The PDK used here is IHP SG13G2 with a modified .lib file: the timing, capacitance and power values were changed, while the .lef, .gds and wire RC files are unchanged. All results below are for the modified .lib, and differ from what the original PDK gives.

File: config.mk
export PLATFORM = ihp-sg13g2
export DESIGN_NAME = store_unit
export DESIGN_NICKNAME = d
export VERILOG_FILES = /design/src/rtl/store_pkg.sv /design/src/rtl/store_lane_mux.sv /design/src/rtl/store_unit.sv
export SDC_FILE = /design/constraint.sdc
export NUM_CORES = 1
export LEC_CHECK = 0
export ABC_AREA = 1
export BUFFER_PORTS_ARGS = -buffer_cell sg13g2_buf_1
export CAP_MARGIN = 20
export CORE_ASPECT_RATIO = 1.2
export CORE_MARGIN = 22
export CORE_UTILIZATION = 47
export CTS_CLUSTER_DIAMETER = 100
export CTS_CLUSTER_SIZE = 4
export DETAILED_ROUTE_END_ITERATION = 10
export LIB_FILES = /design/modified/sg13g2_stdcell_typ_1p20V_25C.lib
export PLACE_DENSITY = 0.81
export SKIP_LAST_GASP = 1
export SLEW_MARGIN = 0
export SYNTH_ARGS = -nofsm -noshare
export SYNTH_HDL_FRONTEND = slang
export SYNTH_SLANG_ARGS = --single-unit
File: constraint.sdc
create_clock -name clk -period 0.8 [get_ports clk]
set_clock_uncertainty 0.15 [all_clocks]
set_input_delay 0.12 -clock clk [delete_from_list [all_inputs] [get_ports clk]]
set_output_delay 0.12 -clock clk [all_outputs]
set_load 0.005 [all_outputs]
File: src/rtl/store_pkg.sv
`default_nettype none
// ============================================================================
// Module      : store_pkg
// Description : Shared encodings for the store unit: access sizes, completion
//               status codes and controller states.
// Revision    : 1.0 - initial release
// ============================================================================
package store_pkg;

    localparam logic [1:0] SZ_BYTE = 2'b00;
    localparam logic [1:0] SZ_HALF = 2'b01;
    localparam logic [1:0] SZ_WORD = 2'b10;
    localparam logic [1:0] SZ_RSVD = 2'b11;

    localparam logic [1:0] ERR_OK       = 2'b00;
    localparam logic [1:0] ERR_MISALIGN = 2'b01;
    localparam logic [1:0] ERR_SIZE     = 2'b10;
    localparam logic [1:0] ERR_TIMEOUT  = 2'b11;

    typedef enum logic [1:0] {
        IDLE = 2'd0,
        REQ  = 2'd1,
        DONE = 2'd2
    } state_t;

endpackage
`default_nettype wire

File: src/rtl/store_lane_mux.sv
`default_nettype none
// ============================================================================
// Module      : store_lane_mux
// Description : Narrows a register value to the access size and replicates it
//               across the byte lanes, producing matching byte enables.
// Revision    : 1.0 - initial release
// ============================================================================
module store_lane_mux
    import store_pkg::*;
(
    input  logic [1:0]  i_size,
    input  logic [1:0]  i_addr_lo,
    input  logic [31:0] i_data,
    output logic [31:0] o_wdata,
    output logic [3:0]  o_be,
    output logic        o_misaligned
);

    always_comb begin
        o_wdata      = '0;
        o_be         = '0;
        o_misaligned = 1'b0;
        case (i_size)
            SZ_BYTE: begin
                o_wdata = {4{i_data[7:0]}};
                o_be    = 4'b0001 << i_addr_lo;
            end
            SZ_HALF: begin
                o_wdata      = {2{i_data[15:0]}};
                o_be         = i_addr_lo[1] ? 4'b1100 : 4'b0011;
                o_misaligned = i_addr_lo[0];
            end
            SZ_WORD: begin
                o_wdata      = i_data;
                o_be         = 4'b1111;
                o_misaligned = |i_addr_lo;
            end
            // Reserved size is reported separately by the controller.
            default: begin
                o_wdata      = '0;
                o_be         = '0;
                o_misaligned = 1'b0;
            end
        endcase
    end

endmodule
`default_nettype wire

File: src/rtl/store_unit.sv
`default_nettype none
// ============================================================================
// Module      : store_unit
// Description : Issues one lane-aligned memory write per start over a req/ack
//               handshake and reports completion status with a done pulse.
// Revision    : 1.0 - initial release
// ============================================================================
module store_unit #(
    parameter int TIMEOUT_CYCLES = 255,
    parameter int CNT_WIDTH      = 8
) (
    input  logic        clk,
    input  logic        reset,
    input  logic        start,
    input  logic [1:0]  size,
    input  logic [31:0] addr,
    input  logic [31:0] store_data,
    output logic        busy,
    output logic        done,
    output logic [1:0]  err_code,
    output logic        mem_req,
    output logic [31:0] mem_addr,
    output logic [31:0] mem_wdata,
    output logic [3:0]  mem_be,
    input  logic        mem_ack
);
    import store_pkg::*;

    localparam bit                   c_timeout_en   = (TIMEOUT_CYCLES != 0);
    localparam logic [CNT_WIDTH-1:0] c_timeout_last = CNT_WIDTH'(TIMEOUT_CYCLES - 1);

    state_t               r_state, w_state_nxt;
    logic [CNT_WIDTH-1:0] r_cnt, w_cnt_nxt;
    logic                 r_busy, w_busy_nxt;
    logic                 r_done, w_done_nxt;
    logic [1:0]           r_err, w_err_nxt;
    logic                 r_req, w_req_nxt;
    logic [31:0]          r_addr, w_addr_nxt;
    logic [31:0]          r_wdata, w_wdata_nxt;
    logic [3:0]           r_be, w_be_nxt;

    logic [31:0]          w_lane_wdata;
    logic [3:0]           w_lane_be;
    logic                 w_lane_misaligned;

    store_lane_mux u_lane_mux (
        .i_size       (size),
        .i_addr_lo    (addr[1:0]),
        .i_data       (store_data),
        .o_wdata      (w_lane_wdata),
        .o_be         (w_lane_be),
        .o_misaligned (w_lane_misaligned)
    );

    always_ff @(posedge clk) begin
        if (reset) begin
            r_state <= IDLE;
            r_cnt   <= '0;
            r_busy  <= 1'b0;
            r_done  <= 1'b0;
            r_err   <= '0;
            r_req   <= 1'b0;
            r_addr  <= '0;
            r_wdata <= '0;
            r_be    <= '0;
        end else begin
            r_state <= w_state_nxt;
            r_cnt   <= w_cnt_nxt;
            r_busy  <= w_busy_nxt;
            r_done  <= w_done_nxt;
            r_err   <= w_err_nxt;
            r_req   <= w_req_nxt;
            r_addr  <= w_addr_nxt;
            r_wdata <= w_wdata_nxt;
            r_be    <= w_be_nxt;
        end
    end

    always_comb begin
        w_state_nxt = r_state;
        w_cnt_nxt   = r_cnt;
        w_done_nxt  = 1'b0;
        w_err_nxt   = r_err;
        w_req_nxt   = r_req;
        w_addr_nxt  = r_addr;
        w_wdata_nxt = r_wdata;
        w_be_nxt    = r_be;
        case (r_state)
            IDLE: begin
                if (start) begin
                    if (size == SZ_RSVD) begin
                        w_state_nxt = DONE;
                        w_done_nxt  = 1'b1;
                        w_err_nxt   = ERR_SIZE;
                    end else if (w_lane_misaligned) begin
                        w_state_nxt = DONE;
                        w_done_nxt  = 1'b1;
                        w_err_nxt   = ERR_MISALIGN;
                    end else begin
                        w_state_nxt = REQ;
                        w_req_nxt   = 1'b1;
                        w_cnt_nxt   = '0;
                        w_addr_nxt  = {addr[31:2], 2'b00};
                        w_wdata_nxt = w_lane_wdata;
                        w_be_nxt    = w_lane_be;
                    end
                end
            end
            REQ: begin
                // Ack is tested first so it wins over a timeout on the same edge.
                if (mem_ack) begin
                    w_state_nxt = DONE;
                    w_done_nxt  = 1'b1;
                    w_err_nxt   = ERR_OK;
                    w_req_nxt   = 1'b0;
                end else if (c_timeout_en && (r_cnt == c_timeout_last)) begin
                    w_state_nxt = DONE;
                    w_done_nxt  = 1'b1;
                    w_err_nxt   = ERR_TIMEOUT;
                    w_req_nxt   = 1'b0;
                end else begin
                    w_cnt_nxt = r_cnt + 1'b1;
                end
            end
            DONE: begin
                w_state_nxt = IDLE;
            end
            default: begin
                w_state_nxt = IDLE;
                w_req_nxt   = 1'b0;
            end
        endcase
        w_busy_nxt = (w_state_nxt != IDLE);
    end

    assign busy      = r_busy;
    assign done      = r_done;
    assign err_code  = r_err;
    assign mem_req   = r_req;
    assign mem_addr  = r_addr;
    assign mem_wdata = r_wdata;
    assign mem_be    = r_be;

endmodule
`default_nettype wire

File: ihp-sg13g2_excerpts/config.mk
# From ihp-sg13g2/config.mk (excerpt)
# A value set with ?= is a default, which the design's own settings replace.
export DONT_USE_CELLS += \
sg13g2_lgcp_1 \
sg13g2_sighold \
sg13g2_slgcp_1 \
sg13g2_dfrbp_2
export IO_PLACER_V ?= Metal2
export IO_PLACER_H ?= Metal3
export CORE_MARGIN ?= 17.5
export PLACE_DENSITY ?= 0.65
export MIN_ROUTING_LAYER    ?= Metal2
export MAX_ROUTING_LAYER    ?= Metal5
File: ihp-sg13g2_excerpts/tech.lef
# From ihp-sg13g2/lef/sg13g2_tech.lef (excerpt)
LAYER Metal2
  TYPE ROUTING ;
  DIRECTION VERTICAL ;
  PITCH 0.48 ;
  WIDTH 0.20 ;
END Metal2
LAYER Metal3
  TYPE ROUTING ;
  DIRECTION HORIZONTAL ;
  PITCH 0.42 ;
  WIDTH 0.20 ;
END Metal3
LAYER Metal4
  TYPE ROUTING ;
  DIRECTION VERTICAL ;
  PITCH 0.48 ;
  WIDTH 0.20 ;
END Metal4
LAYER Metal5
  TYPE ROUTING ;
  DIRECTION HORIZONTAL ;
  PITCH 0.42 ;
  WIDTH 0.20 ;
END Metal5
# From ihp-sg13g2/lef/sg13g2_stdcell.lef (excerpt)
SITE CoreSite
  CLASS CORE ;
  SIZE 0.48 BY 3.78 ;
END CoreSite
File: ihp-sg13g2_excerpts/setRC.tcl
# From ihp-sg13g2/setRC.tcl (excerpt)
# kohm/um and pF/um, for estimates until the routed wires are extracted.
set_layer_rc -layer Metal2 -resistance 2.53519E-03 -capacitance 1.69121E-04
set_layer_rc -layer Metal3 -resistance 1.54329E-03 -capacitance 1.82832E-04
set_layer_rc -layer Metal4 -resistance 6.31424E-04 -capacitance 1.66454E-04
set_layer_rc -layer Metal5 -resistance 6.84051E-04 -capacitance 8.57431E-05
set_wire_rc -signal -resistance 2.07259E-03 -capacitance 1.73072E-04
set_wire_rc -clock -resistance 2.48603E-03 -capacitance 1.44812E-04
File: ihp-sg13g2_excerpts/modified/cells.lib
/* modified .lib (not the original values) */
/* Excerpt of the modified library that the flow read. Cells: for some kinds of gate, the type with
   the most total area after synthesis of run 1. Some cells of the worst setup path after synthesis
   of run 1 are included. Delay tables are given for some arcs of that path, cut to the rows and
   columns near its slews and loads. The other tables are samples, cut to their first index points.
   Everything else is left out. */
/* /design/modified/sg13g2_stdcell_typ_1p20V_25C.lib (modified) */
library (sg13g2_stdcell_typ_1p20V_25C) {
  delay_model : table_lookup;
  capacitive_load_unit (1,pf);
  leakage_power_unit : "1pW";
  time_unit : "1ns";
  voltage_unit : "1V";
  nom_voltage : 1.2;
  power_lut_template (POWER_7x7ds1) {
    variable_1 : input_transition_time;
    variable_2 : total_output_net_capacitance;
  }
  lu_table_template (TIMING_DELAY_7x7ds1) {
    variable_1 : input_net_transition;
    variable_2 : total_output_net_capacitance;
  }
  power_lut_template (passive_POWER_7x1ds1) {
    variable_1 : input_transition_time;
  }
  cell (sg13g2_a22oi_1) {
    area : 10.8486;
    cell_leakage_power : 188.856;
    pin (Y) {
      direction : "output";
      function : "!((A1*A2)+(B1*B2))";
      timing () {
        related_pin : "A1";
        timing_sense : negative_unate;
        timing_type : combinational;
        cell_rise (TIMING_DELAY_7x7ds1) {
          index_1 ("0.0186, 0.0966, 0.174");
          index_2 ("0.001, 0.0234");
          values ( \
            "0.0432602, 0.14844", \
            "0.0656224, 0.175085", \
            "0.0789204, 0.197263" \
          );
        }
      }
    }
    pin (A1) {
      direction : "input";
      capacitance : 0.00453127;
      rise_capacitance : 0.00449763;
      fall_capacitance : 0.00456491;
    }
    pin (A2) {
      direction : "input";
      capacitance : 0.00451971;
      rise_capacitance : 0.00459471;
      fall_capacitance : 0.00444472;
    }
    pin (B1) {
      direction : "input";
      capacitance : 0.00443529;
      rise_capacitance : 0.00463557;
      fall_capacitance : 0.00423502;
    }
    pin (B2) {
      direction : "input";
      capacitance : 0.00440247;
      rise_capacitance : 0.00449503;
      fall_capacitance : 0.00430992;
    }
  }
  cell (sg13g2_and3_1) {
    area : 12.7008;
    cell_leakage_power : 170.128;
    pin (X) {
      direction : "output";
      function : "(A*B*C)";
      timing () {
        related_pin : "A";
        timing_sense : positive_unate;
        timing_type : combinational;
        cell_rise (TIMING_DELAY_7x7ds1) {
          index_1 ("0.0186, 0.0966, 0.174");
          index_2 ("0.001, 0.0234");
          values ( \
            "0.0458492, 0.0844091", \
            "0.062067, 0.100887", \
            "0.073873, 0.113476" \
          );
        }
      }
    }
    pin (A) {
      direction : "input";
      capacitance : 0.00309358;
      rise_capacitance : 0.00308489;
      fall_capacitance : 0.00310225;
    }
    pin (B) {
      direction : "input";
      capacitance : 0.00306758;
      rise_capacitance : 0.00311897;
      fall_capacitance : 0.00301619;
    }
    pin (C) {
      direction : "input";
      capacitance : 0.00307743;
      rise_capacitance : 0.00314346;
      fall_capacitance : 0.00301139;
    }
  }
  cell (sg13g2_buf_16) {
    area : 45.36;
    cell_leakage_power : 2008.82;
    pin (X) {
      direction : "output";
      function : "A";
    }
    pin (A) {
      direction : "input";
      capacitance : 0.0247224;
      rise_capacitance : 0.0251369;
      fall_capacitance : 0.0243078;
    }
  }
  cell (sg13g2_buf_8) {
    area : 23.5872;
    pin (X) {
      direction : "output";
      function : "A";
      timing () {
        related_pin : "A";
        timing_sense : positive_unate;
        timing_type : combinational;
        cell_fall (TIMING_DELAY_7x7ds1) {
          index_1 ("0.0186, 0.0966, 0.174");
          index_2 ("0.001, 0.1872, 0.312");
          values ( \
            "0.047911, 0.0977238, 0.12487", \
            "0.0761505, 0.126883, 0.154074", \
            "0.0949521, 0.147329, 0.174532" \
          );
        }
      }
    }
    pin (A) {
      direction : "input";
      capacitance : 0.0124204;
      rise_capacitance : 0.0126278;
      fall_capacitance : 0.0122129;
    }
  }
  cell (sg13g2_dfrbpq_1) {
    area : 48.9888;
    cell_leakage_power : 709.617;
    pin (Q) {
      direction : "output";
      function : "IQ";
      timing () {
        related_pin : "CLK";
        timing_sense : non_unate;
        timing_type : rising_edge;
        cell_fall (TIMING_DELAY_7x7ds1) {
          index_1 ("0.0186, 0.0966");
          index_2 ("0.001, 0.0234");
          values ( \
            "0.146571, 0.198662", \
            "0.182299, 0.23451" \
          );
        }
      }
    }
    pin (CLK) {
      direction : "input";
      capacitance : 0.00373907;
      rise_capacitance : 0.00400862;
      fall_capacitance : 0.00342459;
      internal_power () {
        rise_power (passive_POWER_7x1ds1) {
          index_1 ("0.0186, 0.0966, 0.174");
          values ( \
            "0.010384, 0.0100209, 0.0100457" \
          );
        }
      }
    }
    pin (D) {
      direction : "input";
      capacitance : 0.00191649;
      rise_capacitance : 0.00190287;
      fall_capacitance : 0.00193012;
    }
    pin (RESET_B) {
      direction : "input";
      capacitance : 0.00686699;
      rise_capacitance : 0.0068804;
      fall_capacitance : 0.00685581;
    }
    ff (IQ,IQN) {
      clear : "RESET_B'";
      clocked_on : "CLK";
      next_state : "D";
    }
  }
  cell (sg13g2_inv_1) {
    area : 5.4432;
    cell_leakage_power : 68.6735;
    pin (Y) {
      direction : "output";
      function : "!(A)";
      timing () {
        related_pin : "A";
        timing_sense : negative_unate;
        timing_type : combinational;
        cell_rise (TIMING_DELAY_7x7ds1) {
          index_1 ("0.0186, 0.0966, 0.174");
          index_2 ("0.001, 0.0234");
          values ( \
            "0.0117219, 0.0483912", \
            "0.022705, 0.072606", \
            "0.0281918, 0.0917871" \
          );
        }
      }
    }
    pin (A) {
      direction : "input";
      capacitance : 0.00401443;
      rise_capacitance : 0.00408688;
      fall_capacitance : 0.00394199;
    }
  }
  cell (sg13g2_nand2_1) {
    area : 7.2576;
    cell_leakage_power : 122.681;
    pin (Y) {
      direction : "output";
      function : "!(A*B)";
    }
    pin (A) {
      direction : "input";
      capacitance : 0.00308795;
      rise_capacitance : 0.00313257;
      fall_capacitance : 0.00304332;
    }
    pin (B) {
      direction : "input";
      capacitance : 0.00318659;
      rise_capacitance : 0.00331275;
      fall_capacitance : 0.00306041;
    }
  }
  cell (sg13g2_nand3_1) {
    area : 9.072;
    pin (Y) {
      direction : "output";
      function : "!(A*B*C)";
      timing () {
        related_pin : "C";
        timing_sense : negative_unate;
        timing_type : combinational;
        cell_fall (TIMING_DELAY_7x7ds1) {
          index_1 ("0.0186, 0.0966");
          index_2 ("0.001, 0.0234");
          values ( \
            "0.0325761, 0.109732", \
            "0.047249, 0.127545" \
          );
        }
      }
    }
    pin (A) {
      direction : "input";
      capacitance : 0.00308135;
      rise_capacitance : 0.00311984;
      fall_capacitance : 0.00304287;
    }
    pin (B) {
      direction : "input";
      capacitance : 0.00322015;
      rise_capacitance : 0.00333295;
      fall_capacitance : 0.00310735;
    }
    pin (C) {
      direction : "input";
      capacitance : 0.00318771;
      rise_capacitance : 0.00331727;
      fall_capacitance : 0.00305816;
    }
  }
  cell (sg13g2_nor2_1) {
    area : 7.2576;
    cell_leakage_power : 59.7049;
    pin (Y) {
      direction : "output";
      function : "!(A+B)";
      timing () {
        related_pin : "B";
        timing_sense : negative_unate;
        timing_type : combinational;
        cell_fall (TIMING_DELAY_7x7ds1) {
          index_1 ("0.0186, 0.0966");
          index_2 ("0.001, 0.0234");
          values ( \
            "0.0116275, 0.0390825", \
            "0.0228941, 0.0634839" \
          );
        }
      }
      internal_power () {
        related_pin : "B";
        rise_power (POWER_7x7ds1) {
          index_1 ("0.0186, 0.0966");
          index_2 ("0.001, 0.0234");
          values ( \
            "0.00210409, 0.00249764", \
            "0.00202551, 0.00225905" \
          );
        }
      }
    }
    pin (A) {
      direction : "input";
      capacitance : 0.00413532;
      rise_capacitance : 0.00409656;
      fall_capacitance : 0.00417408;
    }
    pin (B) {
      direction : "input";
      capacitance : 0.00396992;
      rise_capacitance : 0.00407017;
      fall_capacitance : 0.00386966;
    }
  }
  cell (sg13g2_o21ai_1) {
    area : 9.072;
    cell_leakage_power : 121.574;
    pin (Y) {
      direction : "output";
      function : "!((A1+A2)*B1)";
      timing () {
        related_pin : "A2";
        timing_sense : negative_unate;
        timing_type : combinational;
        cell_rise (TIMING_DELAY_7x7ds1) {
          index_1 ("0.0186, 0.0966");
          index_2 ("0.001, 0.0234");
          values ( \
            "0.0339206, 0.125491", \
            "0.0509805, 0.146155" \
          );
        }
      }
      internal_power () {
        related_pin : "B1";
        rise_power (POWER_7x7ds1) {
          index_1 ("0.0186, 0.0966, 0.174");
          index_2 ("0.001, 0.0234");
          values ( \
            "0.0021922, 0.00285698", \
            "0.00199367, 0.00255146", \
            "0.00218561, 0.00236421" \
          );
        }
      }
    }
    pin (A1) {
      direction : "input";
      capacitance : 0.00367499;
      rise_capacitance : 0.00377596;
      fall_capacitance : 0.00357402;
    }
    pin (A2) {
      direction : "input";
      capacitance : 0.00364125;
      rise_capacitance : 0.00384502;
      fall_capacitance : 0.00343749;
    }
    pin (B1) {
      direction : "input";
      capacitance : 0.0034985;
      rise_capacitance : 0.00359659;
      fall_capacitance : 0.00340041;
    }
  }
  cell (sg13g2_tiehi) {
    area : 7.2576;
    cell_leakage_power : 48.1949;
    pin (L_HI) {
      direction : "output";
      function : "1";
    }
  }
}
# results with the modified .lib
## Word-level counts from Yosys, hierarchy flattened

Index checks and enable logic that the tools add are counted.

- Bitwise operators: 3
- Add/sub/neg operators: 1
- Reduce and logical (&&, ||, !) cells: 9
- Equality and inequality tests: 13
- Shift operators: 1
- Multiplexer cells: 34

Operator list:

| operator | number |
|---|---|
| case mux 32 bit (3 select lines) | 1 |
| two-way mux 8 bit | 5 |
| two-way mux 2 bit | 10 |
| case mux 8 bit (2 select lines) | 1 |
| case mux 4 bit (3 select lines) | 1 |
| two-way mux 1 bit | 10 |
| inequality test 2 bit, second input constant | 5 |
| adder 8 x 1 -> 8 bit, second input constant | 1 |
| == test 8 bit, second input constant | 1 |
| case mux 2 bit (2 select lines) | 2 |
| AND reduction 4 bit | 2 |
| == test 2 bit, second input constant | 3 |
| AND reduction 6 bit | 1 |
| AND reduction 5 bit | 1 |
| == test 2 x 1 -> 1 bit, second input constant | 2 |
| zero test 2 bit | 2 |
| two-way mux 4 bit | 1 |
| case mux 1 bit (2 select lines) | 2 |
| nonzero test 2 bit | 2 |
| left shift 1 x 2 -> 4 bit, first input constant | 1 |
| inequality test 3 x 2 -> 1 bit, second input constant | 1 |
| inequality test 3 bit, second input constant | 1 |
| inverter 1 bit | 3 |
| case mux 1 bit (3 select lines) | 1 |
| OR reduction 2 bit | 1 |

- Output and inout port bits: 73
- Flip-flop bits (word level): 81
- Logic and storage cells: 70
- Input port bits: 70

## Longest topological paths before layout

Gate-level depths: netlist of run 1.

- Word-level depth: 7
- Mapped depth: 12
- Depth with buffers taken out: 10

## Hierarchy

From an unflattened synthesis of run 1, not the netlist that was laid out.

- Cells, all modules: 527
- Area, all modules: 7580.6 sq um

By module, submodules not included:

| module | cells each | seq. area each (sq um) | area each (sq um) | times used |
|---|---|---|---|---|
| store_unit | 411 | 3968.1 | 6682.4 | 1 |
| store_lane_mux | 116 | 0.0 | 898.1 | 1 |

## Least setup slack after synthesis of run 1

Ideal clock, no wire load.

- Path kind: register to register
- Start point: reg r_state[0]
- End point: reg r_addr[21], in the netlist mem_addr[21]
- Period minus slack after synthesis: 0.844 ns
- Buffers on the path: 3
- Path slack: -0.044 ns
- Arrival: 0.585 ns
- Required time: 0.541 ns
- Library setup time: 0.109 ns
- Stages on the path, launching flop included: 9
- Cell sequence: dfrbpq_1 -> inv_1 -> and3_1 -> nand3_1 -> buf_8 -> buf_16 -> buf_16 -> o21ai_1 -> nor2_1

- Longest elaborated chain between the ends: 2

RTL lines:

| what | RTL line | RTL |
|---|---|---|
| start: declaration | store_unit.sv:32 | `state_t r_state, w_state_nxt;` |
| start signal: assignment | store_unit.sv:67 | `r_state <= w_state_nxt;` |
| zero test 2 bit | store_unit.sv:88 | `case (r_state)` |
| AND reduction 4 bit (no line) | - |  |
| end signal: assignment | store_unit.sv:73 | `r_addr <= w_addr_nxt;` |
| end: declaration | store_unit.sv:38 | `logic [31:0] r_addr, w_addr_nxt;` |

Every way passes these cells.
A chain may end at the register's enable or synchronous reset.

## Final worst setup path of run 1

- Start point: in addr[0]
- End point: reg r_wdata[18], in the netlist mem_wdata[18]

- Longest elaborated chain between the ends: 4

RTL lines:

| what | RTL line | RTL |
|---|---|---|
| start: declaration | store_unit.sv:16 | `input logic [31:0] addr,` |
| OR reduction 2 bit | store_lane_mux.sv:36 | `o_misaligned = \|i_addr_lo;` |
| case mux 1 bit (2 select lines) * | store_lane_mux.sv:23 | `case (i_size)` |
| inverter 1 bit (no line) * | - |  |
| AND reduction 4 bit (no line) * | - |  |
| end signal: assignment | store_unit.sv:74 | `r_wdata <= w_wdata_nxt;` |
| end: declaration | store_unit.sv:39 | `logic [31:0] r_wdata, w_wdata_nxt;` |

Every way passes the cells marked *; elsewhere a longest branch is shown, timed or not.

## The excerpt's cells in the synthesized netlist of run 1

Cells by type:

| cell | number | area of all instances (sq um) |
|---|---|---|
| dfrbpq_1 | 81 | 3968.1 |
| nor2_1 | 120 | 870.9 |
| o21ai_1 | 70 | 635.0 |
| nand2_1 | 83 | 602.4 |
| buf_16 | 5 | 226.8 |
| inv_1 | 34 | 185.1 |
| nand3_1 | 16 | 145.2 |
| buf_8 | 5 | 117.9 |
| a22oi_1 | 8 | 86.8 |
| and3_1 | 1 | 12.7 |
| tiehi | 1 | 7.3 |
| types not in the excerpt (13) | 66 | 636.9 |
| all cells | 490 | 7495.0 |

## Worst setup path after synthesis of run 1, arc by arc

Ideal clock, no wire load.

- Path kind: register to register
- Clock arrival at the launching flip-flop: 0.0000 ns

Arcs:

| cell | timing arc | edge in and out | input slew (ns) | load (pF) | cell delay (ns) |
|---|---|---|---|---|---|
| dfrbpq_1 | CLK to Q | rise to fall | 0.0000 | 0.0098 | 0.1585 |
| inv_1 | A to Y | fall to rise | 0.0377 | 0.0067 | 0.0245 |
| and3_1 | A to X | rise to rise | 0.0220 | 0.0066 | 0.0563 |
| nand3_1 | C to Y | rise to fall | 0.0234 | 0.0122 | 0.0722 |
| buf_8 | A to X | fall to fall | 0.0702 | 0.0699 | 0.0853 |
| buf_16 | A to X | fall to fall | 0.0325 | 0.1155 | 0.0685 |
| buf_16 | A to X | fall to fall | 0.0286 | 0.0403 | 0.0569 |
| o21ai_1 | A2 to Y | fall to rise | 0.0181 | 0.0041 | 0.0464 |
| nor2_1 | B to Y | rise to fall | 0.0445 | 0.0019 | 0.0167 |

- Arrival: 0.5852 ns
- Required time: 0.5415 ns
- Path slack: -0.0438 ns

# results with the modified .lib
==> results of run 1 <==
[cells in the mapped netlist (3+ instances only)]
master,count
nor2b_1,14
buf_16,5
buf_8,5
nand2b_1,3
nand2_2,6
nor2_1,120
dfrbpq_1,81
buf_4,5
nand3_1,16
nand2_1,83
nor3_1,15
o21ai_1,70
a22oi_1,8
a21oi_1,5
inv_1,34
buf_1,10
[state kept, by name, summed over array words and instances, names as in the netlist]
name       count
err_code       2
mem_be         4
r_cnt          8
mem_wdata     32
busy           1
done           1
r_state        2
mem_req        1
mem_addr      30
[logic make-up after synthesis]
family / Yosys count / synth area share [%]
compound gates: 83 / 10.2
other cells: 2 / 0.194
flops: 81 / 52.9
simple gates: 261 / 27.0
buf+inv: 63 / 9.63
[worst max-delay path, stage by stage]
cell           delay (ps)
buf_1                  50
dlygate4sd3_1         320
inv_1                  50
nand2_1                60
nand2_2                30
nand3_1               100
buf_8                 100
inv_16                 30
buf_16                 60
buf_16                 60
o21ai_1                40
nor2b_1                60
[stage by stage]
stage | util, % | setup WS, ps | hold WS (ps)
6_report | 79.6 | -251 | -168
3_3_place_gp | 61.0 | -190 | 92.5
5_1_grt | 79.6 | -280 | -167
4_1_cts | 75.3 | -115 | -178
2_1_floorplan | - | -36.2 | 15.3
3_5_place_dp | 61.0 | -211 | 93.2
[power breakdown]
| part | total, mW | internal (mW) | switching [mW] |
|---|---|---|---|
| clock network | 3.18 | 1.66 | 1.52 |
| registers | 5.76 | 5.62 | 0.146 |
| logic | 2.33 | 1.13 | 1.20 |
[worst min path at each step]
stage,endpoint,cells after the start
6_report,busy,3
5_1_grt,busy,3
4_1_cts,busy,3
3_5_place_dp,mem_addr[28],2
3_3_place_gp,mem_addr[28],2
2_1_floorplan,mem_be[0],1
[metal layers]
metal	vias up	part of all wire (%)	track usage, %
Metal4	20	18	2.89
Metal2	2527	48	29.9
Metal1	2442	-	-
Metal5	-	0.27	0
Metal3	512	34	14.4
[area by class of cell]
| cell class | instances | area (sq um) |
|---|---|---|
| Inverter | 36 | 238 |
| Timing Repair Buffer | 366 | 4070 |
| Sequential cell | 81 | 4090 |
| Clock buffer | 17 | 392 |
| Clock inverter | 15 | 81.6 |
| Tie cell | 83 | 602 |
| Fill cell | 541 | 3200 |
| Multi-Input combinational cell | 344 | 3010 |
[timing repair]
item | CTS | global route
setup buffers | 52 | 30
hold buffers | 65 | 1
pin swaps | 8 | 17
gates resized for setup | 134 | 89
setup endpoints to repair | 151 | 152
cloned | 0 | 0
hold endpoints to repair | 75 | 10
==> run_results.csv, run 1 <==
group,metric,value,unit
routing,drt-metal2-wl,14.2,mm
sta,hold_viol,2,
sta,final.min_clock_period,1050,ps
place,dp_cells,763,
critical_path,crit_path_end_kind,"flip-flop",
sta,drv_fanout,1,
place,hpwl,15.1,mm
layout,syn2layout_area_growth,66.5,%
critical_path,crit_path_start,"addr[0]",
routing,drc,0,
routing,via_count,5501,
critical_path,reg2regPathDepth,9,
critical_path,cp-start-kind,"input port",
layout,n_antenna_cell,0,
logic_synthesis,syn_avg_cell_area,15.3,sq um
sta,slew-limit-headroom,90.6,%
layout,layout_common_cells,"183 x buf_1, 103 x nor2_1, 85 x buf_2",
clock_tree,cts_inserted_buffers,17,
layout,final_cell_area,12500,sq um
sta,holdWs,-168,ps
sta,drv_slew,0,
clock_tree,root_buffer,"buf_4",
critical_path,r2r_slack,-230,ps
floorplan,pin_count,143,
clock_tree,cts_num_sinks,81,
layout,layout_commonest_cell,"buf_1",
logic_synthesis,synth_area_leaders,"dfrbpq_1 53%, nor2_1 12%, o21ai_1 8.5%, nand2_1 8.0%, buf_16 3.0%",
routing,wl_metal4,5.22,mm
critical_path,r2r_start,"r_state[1]",
logic_synthesis,yosysUniqueCellTypes,24,
global_routing,grt_antenna_before_repair,0,
routing,metal3RoutedLength,9.81,mm
critical_path,cp_max_fo,8,
critical_path,crit_type,"input port to flip-flop",
floorplan,start_util,47.8,%
sta,setup_viol,145,
power_and_ir_drop,pwr_density_cell,903,nW/um^2
power_and_ir_drop,total_power,11.3,mW
clock_tree,clk_pin_slew_worst_paths,30,ps
min_path,hold_class,"input port to flip-flop",
min_path,min_from,"start",
place,placed_cell_area,9570,sq um
clock_tree,htree_levels,4,
routing,wl_per_cell,31.1,um
global_routing,grt_usage,11.2,%
layout,final_nets,999,
global_routing,grt_pass1_wl,35.8,mm
clock_tree,cts_tree,"done",
critical_path,cp_data_required_time,830,ps
logic_synthesis,ys_warn_count,1,
sta,worstMarginPinSlew,236,ps
critical_path,worst_r2r_endpoint,"mem_wdata[18]",
outcome,outcome,"complete, but fails checks",
logic_synthesis,mappedNetlistArea,7500,sq um
sta,fmax,951,MHz
routing,dr.pass1.iters,4,
floorplan,taps,0,
logic_synthesis,synth_top_cell_area_share,52.9,%
logic_synthesis,synth-seq-cells,81,
outcome,violations,"hold timing, fanout limit, setup timing",
floorplan,core-area,15700,sq um
logic_synthesis,synth_top_cell_by_area,"dfrbpq_1",
layout,drive_gt1_share,27.7,%
sta,fin_ws,-251,ps
place,gp_congestion,0.598,
routing,viasPerCell,5.84,
layout,instances_no_fill,942,
place,place.port_buffers,140,
clock_tree,clk_latency,300,ps
logic_synthesis,syn_inst,490,
global_routing,overflow,0,
routing,drtIter0Drc,572,
floorplan,die_w,159,um
global_routing,first_global_vias,4922,
sta,setup-tns-final,-16840,ps
sta,rsz0062_at_grt,"true",
clock_tree,cts_buffer_depth,2,
sta,min_period_over_period,131,%
flow_run,drv_cap,0,
power_and_ir_drop,peakVddDrop,13.4,mV
floorplan,die-area,29000,sq um
critical_path,cp-endpoint,"mem_wdata[18]",
global_routing,grt_max_degree,17,
floorplan,num_rows,36,
critical_path,cp.arrival,1080,ps
routing,wl,29.3,mm
logic_synthesis,seq_area_frac_synth,52.9,%
routing,ant_nets,0,
power_and_ir_drop,p_leak,374,nW
floorplan,fp.dieH,182,um
logic_synthesis,synth-main-ff-cell,"dfrbpq_1",
No activity file was read; power rests on OpenSTA's default activity.
==> run 2: changes to the inputs <==
--- a/config.mk
+++ b/config.mk
@@ -10,14 +10,15 @@
 export CAP_MARGIN = 20
 export CORE_ASPECT_RATIO = 1.2
 export CORE_MARGIN = 22
-export CORE_UTILIZATION = 47
+export CORE_UTILIZATION = 50
 export CTS_CLUSTER_DIAMETER = 100
 export CTS_CLUSTER_SIZE = 4
 export DETAILED_ROUTE_END_ITERATION = 10
 export LIB_FILES = /design/modified/sg13g2_stdcell_typ_1p20V_25C.lib
-export PLACE_DENSITY = 0.81
+export PLACE_DENSITY = 0.82
 export SKIP_LAST_GASP = 1
 export SLEW_MARGIN = 0
 export SYNTH_ARGS = -nofsm -noshare
 export SYNTH_HDL_FRONTEND = slang
+export SYNTH_HIERARCHICAL = 1
 export SYNTH_SLANG_ARGS = --single-unit
==> constraint.sdc (replaced) <==
create_clock -name clk -period 1.35 [get_ports clk]
set_clock_uncertainty 0.15 [all_clocks]
set_input_delay 0.2025 -clock clk [delete_from_list [all_inputs] [get_ports clk]]
set_output_delay 0.2025 -clock clk [all_outputs]
set_load 0.005 [all_outputs]
# results with the modified .lib
==> run 2 against run 1 <==
  * The run ends with fanout limit unresolved
  * Final cell count down 6.3%
  * Highest routed layer unchanged
  * Area after synthesis rose by 1.1%
  * Sequential power down 42%
  * Critical path depth shrank 1
  * Routed wire length decreased by 29%
  * First-iteration DRC count is 36% lower
==> run_results.csv, run 2 <==
group,metric,value,unit
outcome,outcome,"complete, but fails checks",
outcome,violations,"fanout limit",
logic_synthesis,synth-main-ff-cell,"dfrbpq_1",
critical_path,cp_common_cell,"buf_1",
power_and_ir_drop,peakVddDrop,15.1,mV
floorplan,die_w,156,um
critical_path,cp_data_required_time,1370,ps
floorplan,pin_count,143,
layout,drive_gt1_share,4.30,%
power_and_ir_drop,clkPwrFrac,30.1,%
critical_path,cp.arrival,1200,ps
floorplan,die-area,28000,sq um
logic_synthesis,mappedNetlistArea,7580,sq um
sta,setup_viol,0,
sta,fmax,848,MHz
clock_tree,clk_latency,290,ps
critical_path,r2r_start,"r_state[1]",
floorplan,fp.dieH,179,um
critical_path,crit_family,"buffers and inverters",
routing,wl,20.6,mm
floorplan,num_rows,35,
clock_tree,cts_num_sinks,81,
power_and_ir_drop,pwr_density_cell,552,nW/um^2
power_and_ir_drop,p_leak,351,nW
logic_synthesis,yosysUniqueCellTypes,21,
critical_path,cpMaxStageDelayCell,"dlygate4sd3_1",
floorplan,core-area,14900,sq um
layout,layout_common_cells,"178 x buf_1, 117 x inv_1, 95 x nand2_1",
layout,final_nets,940,
routing,drtIter0Drc,366,
clock_tree,cts_tree,"done",
min_path,hold_class,"input port to flip-flop",
critical_path,crit_path_start,"addr[0]",
sta,drv_fanout,1,
floorplan,taps,0,
logic_synthesis,synth_top_cell_area_share,52.3,%
floorplan,start_util,51.0,%
clock_tree,cts_inserted_buffers,17,
power_and_ir_drop,combPwrFrac,14.8,%
power_and_ir_drop,p_sw,1.41,mW
clock_tree,cts_resized,0,
critical_path,cp_max_fo,7,
routing,viasPerCell,5.36,
logic_synthesis,synthTopCellsByCount,"102 x inv_1, 95 x nand2_1, 81 x dfrbpq_1",
sta,hold_viol,0,
place,hpwl,14.3,mm
logic_synthesis,ys_warn_count,4,
sta,slew-limit-headroom,92.2,%
power_and_ir_drop,p_int,4.68,mW
global_routing,grt_antenna_before_repair,0,
critical_path,cp-start-kind,"input port",
power_and_ir_drop,swShare,23.2,%
logic_synthesis,yosysMostFrequentCell,"inv_1",
sta,drv_slew,0,
place,place.port_buffers,140,
critical_path,crit_path_end_kind,"flip-flop",
place,gp_congestion,0.562,
logic_synthesis,seq_area_frac_synth,52.3,%
routing,wl_per_cell,23.4,um
logic_synthesis,synth-seq-cells,81,
sta,worstMarginPinSlew,196,ps
layout,largest_reg_flops,32,
layout,syn2layout_area_growth,45.6,%
clock_tree,root_buffer,"buf_4",
logic_synthesis,synth_area_leaders,"dfrbpq_1 52%, o21ai_1 9.6%, nand2_1 9.1%, a21oi_1 8.0%, inv_1 7.3%",
global_routing,grt_pass1_wl,31.0,mm
routing,via_count,4735,
routing,drc,0,
critical_path,crit_path_max_incr_delay,280,ps
flow_run,drv_cap,0,
layout,post-route-util,74.3,%
clock_tree,cts_buffer_depth,2,
logic_synthesis,syn_inst,527,
global_routing,grt_max_degree,17,
sta,setup-tns-final,0,ps
logic_synthesis,syn_avg_cell_area,14.4,sq um
global_routing,grt_usage,10.1,%
power_and_ir_drop,seqPwrFrac,55.1,%
sta,min_period_over_period,87.3,%
min_path,min_from,"start",
layout,layout_commonest_cell,"buf_1",
clock_tree,htree_levels,4,
critical_path,crit_type,"input port to flip-flop",
critical_path,path_cells,"dlygate4sd3_1 -> buf_1 -> inv_1 -> o21ai_1 -> and2_1 -> nand2b_1 -> nand2b_2 -> buf_1 -> buf_1 -> o21ai_1 -> a21oi_1",
routing,dr.pass1.iters,4,
routing,ant_nets,0,
global_routing,first_global_vias,4543,
sta,rsz0062_at_grt,"false",
clock_tree,clk_pin_slew_worst_paths,30,ps
logic_synthesis,synth_top_cell_by_area,"dfrbpq_1",
critical_path,critical_path_buf_inv_count,5,
global_routing,overflow,0,
layout,n_antenna_cell,0,
sta,final.min_clock_period,1180,ps
==> run 2: changes by cell type in the layout (fill, tap and decap cells not counted), sizes merged, moves of 8 or more <==
cell,before,now
a22oi,8,0
nor3,15,2
nand3,16,27
a21oi,5,67
nor2,120,16
buf,317,204
nand2,89,101
inv,51,119
o21ai,70,80
dlygate4sd3,66,84
==> run 2: final timing paths <==
| check | endpoint | slack, ps | depth (start not counted) |
|---|---|---|---|
| setup / recovery | mem_wdata[16] | 170 | 11 |
| hold / removal | mem_req | 20 | 7 |
| setup reg to reg | mem_wdata[16] | 320 | 8 |
| hold reg to reg | mem_wdata[6] | 110 | 2 |
==> run 2: cell type report <==
class / count / area, sq um
inverters: 104 / 570
clock inverters: 15 / 81.6
multi-input cells: 312 / 2660
tie cells: 83 / 602
fillers: 619 / 3820
flip-flops and latches: 81 / 3970
clock buffers: 17 / 392
repair buffers: 271 / 2770
==> run 2: cell families after synthesis <==
logic type	count (synthesis)	share of synthesized area, %
flops	81	52.3
buf+inv	132	12.4
compound gates	147	17.6
simple gates	165	17.5
other cells	2	0.191
==> run 2: tightest hold or removal path: stages <==
cell and delay [ps]:
buf_1 50, nand2_2 30, o21ai_1 40, nand2_1 20
nand2_1 20, nand2_1 20, and2_1 40
==> run 2: power by group through the flow <==
stage	clock network (mW)	logic [mW]	registers (mW)
6_report	1.83	0.901	3.36
4_1_cts	1.86	0.872	3.36
5_1_grt	1.97	0.984	3.37
3_3_place_gp	0	0.679	3.38
3_5_place_dp	0	0.696	3.39
2_1_floorplan	0	0.437	3.37
==> run 2: timing repair <==
| action | 4_1_cts | 5_1_grt |
|---|---|---|
| hold endpoints to repair | 70 | 0 |
| hold buffers | 84 | 0 |
| setup buffers | 0 | 0 |
==> run 2: stage by stage <==
step           setup slack, ps  cell area (sq um)  total power [mW]  hold slack [ps]  cells
3_3_place_gp               116               9190              4.06             96.5    767
3_5_place_dp              83.0               9190              4.08              100    767
4_1_cts                    219              11000              6.09             13.3    883
5_1_grt                    112              11000              6.33             3.34    883
6_report                   171              11000              6.10             21.4    883
2_1_floorplan              389               8170              3.81             94.9    608
==> run 2: per-layer routing <==
layer / wire, um / GRT usage (%) / vias to the layer above
Metal1: - / - / 2336
Metal4: 1910 / 1.60 / 6
Metal3: 7540 / 12.7 / 260
Metal5: 13 / 0 / -
Metal2: 11200 / 28.5 / 2133
==> run 3: changes to the inputs <==
--- a/config.mk
+++ b/config.mk
@@ -5,7 +5,7 @@
 export SDC_FILE = /design/constraint.sdc
 export NUM_CORES = 1
 export LEC_CHECK = 0
-export ABC_AREA = 1
+export ABC_AREA = 0
 export BUFFER_PORTS_ARGS = -buffer_cell sg13g2_buf_1
 export CAP_MARGIN = 20
 export CORE_ASPECT_RATIO = 1.2
# results with the modified .lib
==> run 3 against run 2 <==
  * The run still ends with fanout limit unresolved
  * Highest routed layer is now Metal4
  * Sequential cell count unchanged
  * Largest power group unchanged
  * Synthesized cell count down 10%
  * Register-to-register slack worse by 250 ps
  * Via count down 0.42%
  * Sequential share of layout area up 0.91 points
  * Non-clock buffer count up 1
  * Critical path type unchanged
  * Core utilization up 1.6 points
  * Fmax down 8.2%
  * Area after synthesis down 3.1%
  * Combinational power down 13%
==> run_results.csv, run 3 <==
group,metric,value,unit
floorplan,start_util,51.8,%
sta,drv_fanout,1,
layout,layout_common_cells,"191 x buf_1, 154 x nand2_1, 89 x a21oi_1",
flow_run,drv_cap,0,
power_and_ir_drop,peakVddDrop,8.27,mV
clock_tree,cts_inserted_buffers,17,
place,gp_congestion,0.586,
global_routing,grt_antenna_before_repair,0,
power_and_ir_drop,pwr_density_cell,545,nW/um^2
routing,wl,22.1,mm
clock_tree,htree_levels,4,
sta,worstMarginPinSlew,191,ps
critical_path,critical_path_buf_inv_count,5,
critical_path,r2r_slack,70,ps
routing,dr.pass1.iters,4,
sta,slew-limit-headroom,92.4,%
outcome,outcome,"complete, but fails checks",
critical_path,crit_path_end_kind,"flip-flop",
critical_path,crit_type,"input port to flip-flop",
global_routing,grt_usage,11.1,%
critical_path,cp_data_required_time,1380,ps
global_routing,grt_pass1_wl,33.3,mm
layout,final_cell_area,10800,sq um
routing,via_count,4715,
critical_path,crit_family,"buffers and inverters",
place,dp_slack,54.8,ps
critical_path,critical_path_depth,10,
clock_tree,cts_tree,"done",
logic_synthesis,synthTopCellsByCount,"155 x nand2_1, 89 x a21oi_1, 81 x dfrbpq_1",
outcome,violations,"fanout limit",
clock_tree,cts_num_sinks,81,
routing,ant_nets,0,
critical_path,r2r_start,"r_state[0]",
layout,post-route-util,75.9,%
floorplan,num_rows,34,
logic_synthesis,synth-seq-cells,81,
logic_synthesis,yosysMostFrequentCell,"nand2_1",
global_routing,grt_max_degree,17,
logic_synthesis,yosysUniqueCellTypes,30,
logic_synthesis,synth_area_leaders,"dfrbpq_1 54%, nand2_1 15%, a21oi_1 11%, a21o_1 2.9%, nand2b_1 2.3%",
sta,rsz0062_at_grt,"true",
sta,setup_viol,0,
critical_path,cp.arrival,1310,ps
logic_synthesis,syn_avg_cell_area,15.6,sq um
layout,syn2layout_area_growth,46.7,%
logic_synthesis,ys_warn_count,4,
sta,fin_ws,66.0,ps
power_and_ir_drop,p_int,4.55,mW
routing,wl_per_cell,26.8,um
critical_path,crit_path_start,"start",
power_and_ir_drop,clkPwrFrac,31.3,%
routing,viasPerCell,5.72,
floorplan,fp.dieH,177,um
critical_path,path_cells,"dlygate4sd3_1 -> buf_1 -> nand2b_1 -> nor2_1 -> nand2_2 -> buf_2 -> buf_1 -> nand2_1 -> a21oi_1 -> dlygate4sd3_1",
power_and_ir_drop,swShare,22.5,%
sta,setup-tns-final,0,ps
layout,largest_reg_flops,32,
logic_synthesis,synth_top_cell_area_share,54.0,%
floorplan,core-area,14200,sq um
routing,drc,0,
sta,final.min_clock_period,1280,ps
clock_tree,clk_pin_slew_worst_paths,30,ps
clock_tree,cts_buffer_depth,2,
logic_synthesis,seq_area_frac_synth,54.0,%
logic_synthesis,syn_inst,472,
place,place.port_buffers,140,
floorplan,taps,0,
sta,hold_viol,0,
layout,layout_commonest_cell,"buf_1",
global_routing,overflow,0,
floorplan,pin_count,143,
layout,fillCellCount,591,
power_and_ir_drop,p_sw,1.32,mW
critical_path,crit_path_max_incr_delay,290,ps
power_and_ir_drop,seqPwrFrac,55.4,%
clock_tree,clk_latency,290,ps
critical_path,cp-endpoint,"mem_addr[16]",
min_path,holdPathStages,4,
sta,min_period_over_period,95.1,%
routing,drtIter0Drc,471,
sta,drv_slew,0,
power_and_ir_drop,total_power,5.87,mW
layout,drive_gt1_share,3.40,%
floorplan,die-area,27300,sq um
layout,final_nets,881,
min_path,hold_class,"input port to flip-flop",
logic_synthesis,synth-main-ff-cell,"dfrbpq_1",
power_and_ir_drop,p_leak,320,nW
logic_synthesis,mappedNetlistArea,7340,sq um
critical_path,cp_max_fo,8,
clock_tree,root_buffer,"buf_4",
place,hpwl,14.8,mm
logic_synthesis,synth_top_cell_by_area,"dfrbpq_1",
floorplan,die_w,155,um
critical_path,worst_r2r_endpoint,"mem_addr[16]",
place,placed_cell_area,9060,sq um
critical_path,cp-start-kind,"input port",
sta,fmax,779,MHz
critical_path,reg2regPathDepth,8,
layout,n_antenna_cell,0,
global_routing,first_global_vias,4533,
power_and_ir_drop,combPwrFrac,13.3,%
critical_path,cpMaxStageDelayCell,"dlygate4sd3_1",
==> run 3: final cells by class <==
| cell class | instances | area, sq um | area share [%] |
|---|---|---|---|
| clock buffer | 17 | 392 | 3.64 |
| timing repair buffer | 272 | 2670 | 24.8 |
| multi-input combinational | 349 | 3020 | 28.0 |
| clock inverter | 15 | 81.6 | 0.758 |
| sequential | 81 | 3970 | 36.9 |
| tie | 83 | 602 | 5.59 |
| inverter | 7 | 38.1 | 0.354 |
==> run 3: stage by stage <==
| step | hold slack (ps) | cells |
|---|---|---|
| after floorplan | 102 | 553 |
| after global placement | 103 | 717 |
| after detailed placement | 107 | 717 |
| after CTS | 16.6 | 824 |
| after global routing | 24.2 | 824 |
| final | 34.0 | 824 |
==> run 3: repair_timing <==
| action | 4_1_cts | 5_1_grt |
|---|---|---|
| hold buffers | 75 | 0 |
| gates resized for setup | 0 | 3 |
| setup endpoints to repair | 0 | 3 |
| setup buffers | 0 | 0 |
| hold endpoints to repair | 63 | 0 |
==> run 3: worst min-delay path by stage <==
stage | from | to | slack [ps]
CTS | mem_ack | r_cnt[7] | 20
global route | mem_ack | r_cnt[7] | 20
detailed placement | mem_addr[18] | mem_addr[18] | 110
global placement | mem_addr[18] | mem_addr[18] | 100
floorplan | mem_addr[10] | mem_addr[10] | 100
finish | mem_ack | err_code[0] | 30
==> run 3: power groups by stage <==
stage	clock, mW	combinational, mW	sequential, mW
2_1_floorplan	0	0.365	3.27
3_3_place_gp	0	0.577	3.27
3_5_place_dp	0	0.591	3.28
4_1_cts	1.85	0.741	3.25
5_1_grt	1.95	0.845	3.26
6_report	1.84	0.781	3.25
==> run 3: cell families after synthesis <==
family | after synthesis | share of synthesized area [%]
buffers and inverters | 40 | 4.69
other | 2 | 0.198
flip-flops | 81 | 54.0
AND/OR/NAND/NOR | 219 | 23.4
XOR/XNOR | 4 | 0.791
AO/OA/AOI/OAI | 126 | 16.8
==> run 3: tightest hold or removal path, cell delays in order <==
cell	delay (ps)
buf_1	110
a221oi_1	90
o21ai_1	30
inv_1	20
==> run 3: layer usage <==
metal	vias up	routed length, um	global-route usage [%]
Metal5	-	0	0
Metal4	0	2280	1.16
Metal3	341	8600	14.6
Metal2	2143	11200	30.8
Metal1	2231	-	-
